--- config.mk ---
export PLATFORM = asap7
export DESIGN_NAME = alu_bist_ctrl
export DESIGN_NICKNAME = d
export VERILOG_FILES = /design/src/rtl/alu_bist_pkg.sv /design/src/rtl/lfsr_galois.sv /design/src/rtl/alu_bist_ctrl.sv
export SDC_FILE = /design/constraint.sdc
export NUM_CORES = 1
export LEC_CHECK = 0
export BUFFER_PORTS_ARGS = -buffer_cell BUFx3_ASAP7_75t_R
export CAP_MARGIN = 20
export CELL_PAD_IN_SITES_DETAIL_PLACEMENT = 0
export CELL_PAD_IN_SITES_GLOBAL_PLACEMENT = 1
export CORE_UTILIZATION = 46
export CORNER = BC
export CTS_BUF_LIST = BUFx4_ASAP7_75t_R
export CTS_CLUSTER_DIAMETER = 30
export DETAILED_ROUTE_END_ITERATION = 7
export PLACE_DENSITY_LB_ADDON = 0.1
export SETUP_SLACK_MARGIN = 5.0
export SYNTH_ARGS = -nofsm -noshare
export SYNTH_HDL_FRONTEND = slang
export SYNTH_HIERARCHICAL = 1
export SYNTH_MINIMUM_KEEP_SIZE = 0
export SYNTH_SLANG_ARGS = --single-unit
--- constraint.sdc ---
# times in ps, capacitances in fF
create_clock -name clk -period 370 [get_ports clk]
set_clock_uncertainty 5 [all_clocks]
set_input_delay 37 -clock clk [delete_from_list [all_inputs] [get_ports clk]]
set_output_delay 37 -clock clk [all_outputs]
set_load 1 [all_outputs]
--- src/rtl/alu_bist_pkg.sv ---
// rtl/alu_bist_pkg.sv - shared types and constants for the ALU BIST controller
package alu_bist_pkg;

  typedef enum logic [1:0] {
    IDLE  = 2'd0,
    RUN   = 2'd1,
    DRAIN = 2'd2,
    DONE  = 2'd3
  } bist_state_e;

  // x^32 + x^22 + x^2 + x + 1, shared by the operand LFSRs and the MISR
  localparam logic [31:0] LFSR_MASK      = 32'h80200003;
  localparam logic [31:0] DEFAULT_SEED_A = 32'h0000_0001;
  localparam logic [31:0] DEFAULT_SEED_B = 32'h0000_ACE1;
  localparam logic [31:0] DEFAULT_SEED_C = 32'h0000_0005;

endpackage

--- src/rtl/lfsr_galois.sv ---
// rtl/lfsr_galois.sv - right-shifting Galois LFSR with seed load and step enable
module lfsr_galois
  import alu_bist_pkg::*;
#(
  parameter int               WIDTH = 32,
  parameter logic [WIDTH-1:0] MASK  = LFSR_MASK[WIDTH-1:0],
  parameter logic [WIDTH-1:0] SEED  = {{(WIDTH-1){1'b0}}, 1'b1}
) (
  input  logic             clk,
  input  logic             reset,
  input  logic             load,
  input  logic             en,
  output logic [WIDTH-1:0] q
);

  logic [WIDTH-1:0] state_q, state_d;

  // load wins over en so a restart always begins from the seed
  always_comb begin
    state_d = state_q;
    if (load) begin
      state_d = SEED;
    end else if (en) begin
      state_d = (state_q >> 1) ^ (state_q[0] ? MASK : '0);
    end
  end

  always_ff @(posedge clk) begin
    if (!reset) begin
      state_q <= SEED;
    end else begin
      state_q <= state_d;
    end
  end

  assign q = state_q;

endmodule

--- src/rtl/alu_bist_ctrl.sv ---
// rtl/alu_bist_ctrl.sv - BIST controller: LFSR vector generation, latency alignment, MISR compare
module alu_bist_ctrl
  import alu_bist_pkg::*;
#(
  parameter int          N           = 32,
  parameter int          CTRL_W      = 4,
  parameter int          NUM_OPS     = 10,
  parameter int          NUM_VECTORS = 256,
  parameter int          LATENCY     = 2,
  parameter logic [31:0] SEED_A      = DEFAULT_SEED_A,
  parameter logic [31:0] SEED_B      = DEFAULT_SEED_B,
  parameter logic [31:0] SEED_C      = DEFAULT_SEED_C
) (
  input  logic              clk,
  input  logic              reset,
  input  logic              start,
  output logic [N-1:0]      a_o,
  output logic [N-1:0]      b_o,
  output logic [CTRL_W-1:0] alu_ctrl_o,
  input  logic [N-1:0]      y_i,
  input  logic [N-1:0]      expected_sig,
  output logic              busy,
  output logic              done,
  output logic              pass,
  output logic [N-1:0]      signature,
  output logic [15:0]       vec_count
);

  localparam logic [CTRL_W-1:0] NUM_OPS_C = CTRL_W'(NUM_OPS);
  localparam logic [15:0]       LAST_VEC  = 16'(NUM_VECTORS - 1);

  bist_state_e       state_q, state_d;
  logic [N-1:0]      a_q, a_d, b_q, b_d, sig_q, sig_d;
  logic [CTRL_W-1:0] ctrl_q, ctrl_d;
  logic [15:0]       vc_q, vc_d;
  logic [LATENCY:0]  vld_q, vld_d;
  logic              pass_q, pass_d;

  logic [31:0]       lfsr_a_q, lfsr_b_q, lfsr_c_q;
  logic              lfsr_load, issue;
  logic [CTRL_W-1:0] ctrl_raw, ctrl_mod;
  logic [N-1:0]      misr_step;
  logic              tag_out, last_tag;
  logic              unused_lfsr_bits;

  assign lfsr_load = start && ((state_q == IDLE) || (state_q == DONE));
  assign issue     = (state_q == RUN);

  lfsr_galois #(.WIDTH(32), .MASK(LFSR_MASK), .SEED(SEED_A)) u_lfsr_a (
    .clk(clk), .reset(reset), .load(lfsr_load), .en(issue), .q(lfsr_a_q)
  );
  lfsr_galois #(.WIDTH(32), .MASK(LFSR_MASK), .SEED(SEED_B)) u_lfsr_b (
    .clk(clk), .reset(reset), .load(lfsr_load), .en(issue), .q(lfsr_b_q)
  );
  lfsr_galois #(.WIDTH(32), .MASK(LFSR_MASK), .SEED(SEED_C)) u_lfsr_c (
    .clk(clk), .reset(reset), .load(lfsr_load), .en(issue), .q(lfsr_c_q)
  );

  assign unused_lfsr_bits = ^{lfsr_a_q, lfsr_b_q, lfsr_c_q};

  // one conditional subtract folds the raw code into 0..NUM_OPS-1
  assign ctrl_raw = lfsr_c_q[CTRL_W-1:0];
  assign ctrl_mod = (ctrl_raw >= NUM_OPS_C) ? (ctrl_raw - NUM_OPS_C) : ctrl_raw;

  assign misr_step = {sig_q[N-2:0], 1'b0} ^ (sig_q[N-1] ? LFSR_MASK[N-1:0] : '0) ^ y_i;

  // the tag in the top slot marks the edge at which y_i carries that vector's result
  assign tag_out  = vld_q[LATENCY];
  assign last_tag = tag_out && (vld_q[LATENCY-1:0] == '0);

  always_comb begin
    state_d = state_q;
    a_d     = a_q;
    b_d     = b_q;
    ctrl_d  = ctrl_q;
    sig_d   = sig_q;
    vc_d    = vc_q;
    pass_d  = pass_q;
    vld_d   = {vld_q[LATENCY-1:0], issue};
    case (state_q)
      IDLE, DONE: begin
        if (start) begin
          state_d = RUN;
          sig_d   = '0;
          vc_d    = '0;
          vld_d   = '0;
          pass_d  = 1'b0;
        end
      end
      RUN: begin
        a_d    = lfsr_a_q[N-1:0];
        b_d    = lfsr_b_q[N-1:0];
        ctrl_d = ctrl_mod;
        vc_d   = vc_q + 16'd1;
        if (tag_out) begin
          sig_d = misr_step;
        end
        if (vc_q == LAST_VEC) begin
          state_d = DRAIN;
        end
      end
      DRAIN: begin
        if (tag_out) begin
          sig_d = misr_step;
        end
        // compare against the signature being written on this same edge
        if (last_tag) begin
          state_d = DONE;
          pass_d  = (misr_step == expected_sig);
        end
      end
      default: state_d = IDLE;
    endcase
  end

  always_ff @(posedge clk) begin
    if (!reset) begin
      state_q <= IDLE;
      a_q     <= '0;
      b_q     <= '0;
      ctrl_q  <= '0;
      sig_q   <= '0;
      vc_q    <= '0;
      vld_q   <= '0;
      pass_q  <= 1'b0;
    end else begin
      state_q <= state_d;
      a_q     <= a_d;
      b_q     <= b_d;
      ctrl_q  <= ctrl_d;
      sig_q   <= sig_d;
      vc_q    <= vc_d;
      vld_q   <= vld_d;
      pass_q  <= pass_d;
    end
  end

  assign a_o        = a_q;
  assign b_o        = b_q;
  assign alu_ctrl_o = ctrl_q;
  assign signature  = sig_q;
  assign vec_count  = vc_q;
  assign busy       = (state_q == RUN) || (state_q == DRAIN);
  assign done       = (state_q == DONE);
  assign pass       = pass_q;

endmodule

==> metrics.yaml, run 1 <==
core_area_um2: 309.9
insertion_delay_ps: 68
wl_per_cell_um: 2.007
portBuffers: 185
cts_tree: "done"
htree_levels: 2
grt_pass1_wl_um: 4510
holdCritPathClass: "primary input to flip-flop"
p_leak_nw: 110.5
maxCapViolations: 0
cts-resized-gates: 0
grt_max_degree: 73
syn_nets: 1158
worst_setup_path_end_kind: "flip-flop"
m4_wirelength_um: 248
stdcell_area_um2: 165.7
post-route-min-period_ps: 303.8
start_util_pct: 46.59
synthesis.area_um2: 144.4
area_delta_synth_final_pct: 14.74
ys.warnings.count: 35
reg2reg_depth: 7
layout_common_cells: "INVx1, DFFHQNx1, BUFx3"
ir_worst_vdd_mv: 2.839
final_nets: 1341
fin_tns_setup_ps: 0
die-height_um: 19.72
slew_headroom_pct: 51.04
finalMaxSlewViolations: 0
power.density_mw_per_mm2: 13080
period_share_pct: 82.11
drc: 0
grtUsageTotal_pct: 8.803
syn_area_per_cell_um2: 0.1323
outcome: "finished clean"
gp_routability_congestion: 0.5521
worstPathMaxFanout: 72
insertedDiodeCount: 0
drt_iter0_drc: 238
numCtsBuffers: 39
final_common_cell: "INVx1"
clock.fmax_ghz: 3.292
drive_gt1_share_pct: 44.03
antenna_left: 0
clk_pin_slew_ps: 13
ios: 186
finalSetupViolCount: 0
cts-root-buf: "BUFx4"
rsz0062_at_grt: "false"
wl_m2_um: 1241
postPlaceCellArea_um2: 157.7
numClockSinks: 218
dr.pass1.iters: 5
crit_type: "flip-flop to flip-flop"
wl_m3_um: 1241
hold_viol_final: 0
holdPathStages: 4
cts_buffer_depth: 3
cts_setup_buffers: 0
tightest_slew_ps: 156.7
cp.arrival_ps: 358
num_rows: 65
cts_hold_buf: 17
wl_um: 2868
vias_per_cell: 6.783
synthCells: 1091
startpoint_type: "flip-flop"
vias: 9693
dieArea_um2: 388.7
dieWidth_um: 19.72
cp.required_ps: 424
post-dp-hpwl_um: 1923
grt-ovfl-total: 0
grt_pass1_vias: 9011
## area by class of cell
class / instances / area (um^2)
Fill cell: 1753 / 144.2
Timing Repair Buffer: 212 / 18.31
Clock inverter: 6 / 0.3791
Multi-Input combinational cell: 573 / 63.10
Sequential cell: 218 / 63.58
Inverter: 230 / 10.37
Clock buffer: 60 / 6.124
Tap cell: 130 / 3.791
## path summary, 6_finish.rpt
check | startpoint | endpoint | slack [ps]
hold reg to reg | vld_q[0] | vld_q[1] | 32
setup / recovery | state_q[0] | u_lfsr_a/q[19] | 66
hold / removal | y_i[23] | signature[23] | 4
setup reg to reg | state_q[0] | u_lfsr_a/q[19] | 66
## stage by stage
step | setup WS, ps | utilization [%] | power (mW) | cells | hold slack, ps
final | 66.20 | 53.46 | 2.167 | 1429 | 3.702
after global routing | 63.27 | 53.46 | 2.236 | 1429 | 0.1760
after CTS | 79.92 | 53.39 | 2.179 | 1426 | 0.04667
after detailed placement | 78.05 | 50.89 | 1.479 | 1343 | 32.21
after global placement | 80.12 | 50.89 | 1.478 | 1343 | 31.33
after floorplan | 95.39 | - | 1.409 | 1091 | 30.65
## registers in the layout (all words and copies together), names as in the netlist
signal      count
a_o            32
b_o            32
signature      32
u_lfsr_a/q     32
u_lfsr_b/q     32
u_lfsr_c/q     32
vec_count      16
alu_ctrl_o      4
vld_q           3
state_q         2
pass            1
## where the power goes
part / switching (mW) / total [mW] / internal, mW
logic: 0.214 / 0.433 / 0.219
clock network: 0.325 / 0.712 / 0.387
registers: 0.0323 / 1.02 / 0.989
## metal layers
layer	vias to the layer above	track usage [%]	share of wire, %
M7	-	0	0
M6	0	0	0
M5	0	3.095	4.7
M4	156	2.560	8.6
M3	463	15.92	43
M2	5125	21.71	43
M1	3949	-	-
## worst max-delay path, stage by stage (launching register included)
cell and delay (ps):
DFFHQNx2 56, INVx2 22, NAND2x1 31, INVx2 25, BUFx6f 28, INVx11 27, NAND2x1 23, OA211x2 21
(Power assumes the default switching activity.)
==> inputs of run 2 (changes only) <==
- CORE_UTILIZATION: 46 -> 42
- clock period: 370 -> 270 ps (I/O delays scaled with it)
==> run 2 against run 1 <==
Power grew 38%; die area grew 8.5%; first-iteration DRC count shrank 0.84%; sequential share of layout area shrank 0.75 points; core utilization shrank 3.6 points; cell count grew 2.9%; flip-flop and latch count is the same; register-to-register slack lost 48 ps; global-route usage shrank 0.37 points.
==> metrics.yaml, run 2 (synthesis results as in run 1) <==
cts-resized-gates: 0
crit_type: "flip-flop to flip-flop"
final_nets: 1379
cp.required_ps: 324
insertedDiodeCount: 0
worst_setup_path_end_kind: "flip-flop"
clock.fmax_ghz: 3.966
cts_buffer_depth: 3
power.density_mw_per_mm2: 17630
core_area_um2: 339.1
post-route-min-period_ps: 252.1
antenna_left: 0
postPlaceCellArea_um2: 159.3
gp_routability_congestion: 0.5568
layout_common_cells: "INVx1, DFFHQNx1, BUFx3"
slew_headroom_pct: 70.58
period_share_pct: 93.37
startpoint_type: "flip-flop"
portBuffers: 185
post-dp-hpwl_um: 2039
vias: 9888
grt_pass1_wl_um: 4728
maxCapViolations: 0
cp.arrival_ps: 306
wl_um: 2992
die-height_um: 20.54
numClockSinks: 218
power.total_mw: 2.979
whs_ps: 3.929
drive_gt1_share_pct: 45.62
post-route-util_pct: 49.83
ir_worst_vdd_mv: 3.444
cts-root-buf: "BUFx4"
grt_max_degree: 67
fin_tns_setup_ps: 0
finalMaxSlewViolations: 0
dieWidth_um: 20.54
grt-ovfl-total: 0
hold_viol_final: 0
drt_iter0_drc: 236
vias_per_cell: 6.722
p_leak_nw: 113.1
dr.pass1.iters: 4
htree_levels: 2
drc: 0
worstPathMaxFanout: 55
area_delta_synth_final_pct: 17.03
r2r-start: "state_q[0]"
stdcell_count: 1471
rsz0062_at_grt: "false"
finalSetupViolCount: 0
num-fill-cells: 1840
grtUsageTotal_pct: 8.432
dieArea_um2: 421.9
holdCritPathClass: "primary input to flip-flop"
num_rows: 68
tightest_slew_ps: 94.15
grt_pass1_vias: 9227
wl_per_cell_um: 2.034
critical_path.startpoint: "state_q[0]"
ios: 186
clk_pin_slew_ps: 14
stdcell_area_um2: 169.0
placed_cells: 1361
multiInputGateArea_um2: 63.10
worst_slack_ps: 17.89
outcome: "finished clean"
start_util_pct: 42.58
seq_area_um2: 63.58
pre_cts_slack_ps: 18.56
insertion_delay_ps: 68
numCtsBuffers: 40
cts_tree: "done"
final_common_cell: "INVx1"
hold_start: "y_i[25]"
-- run 2: routing by layer --
layer,vias up,GRT usage [%],wire length (um)
M1,4023,-,-
M2,5283,21.06,1342
M3,439,15.53,1337
M4,143,2.058,179
M5,0,2.704,133
M6,0,0,0
M7,-,0,0
-- run 2: cell type report --
cell class	count	area share (%)
Sequential cell	218	37.63
Multi-Input combinational cell	573	37.35
Timing Repair Buffer	249	12.75
Inverter	230	6.144
Clock buffer	59	3.564
Tap cell	136	2.347
Clock inverter	6	0.2157
-- run 2: worst max-delay path: stages, from the launching register on --
cell and delay, ps:
DFFHQNx2 44, INVx2 17, NAND2x1 32, INVx2 37, BUFx6f 24, INVx11 10, NAND2x1 22, OA211x2 21
-- run 2: repair_timing --
item                      CTS  global route
hold buffers               42             3
hold endpoints to repair   40             3
setup buffers               0             0
-- run 2: final timing paths --
kind | cells after the start | slack [ps] | endpoint
setup reg to reg | 7 | 18 | u_lfsr_a/q[19]
hold / removal | 5 | 4 | signature[25]
setup / recovery | 7 | 18 | u_lfsr_a/q[19]
hold reg to reg | 1 | 29 | vld_q[1]
-- run 2: report_power, final --
group	switching [mW]	leakage (nW)	total, mW	internal, mW
Sequential	0.0411	35.3	1.40	1.36
Combinational	0.305	73.1	0.617	0.312
Clock	0.444	4.70	0.966	0.521
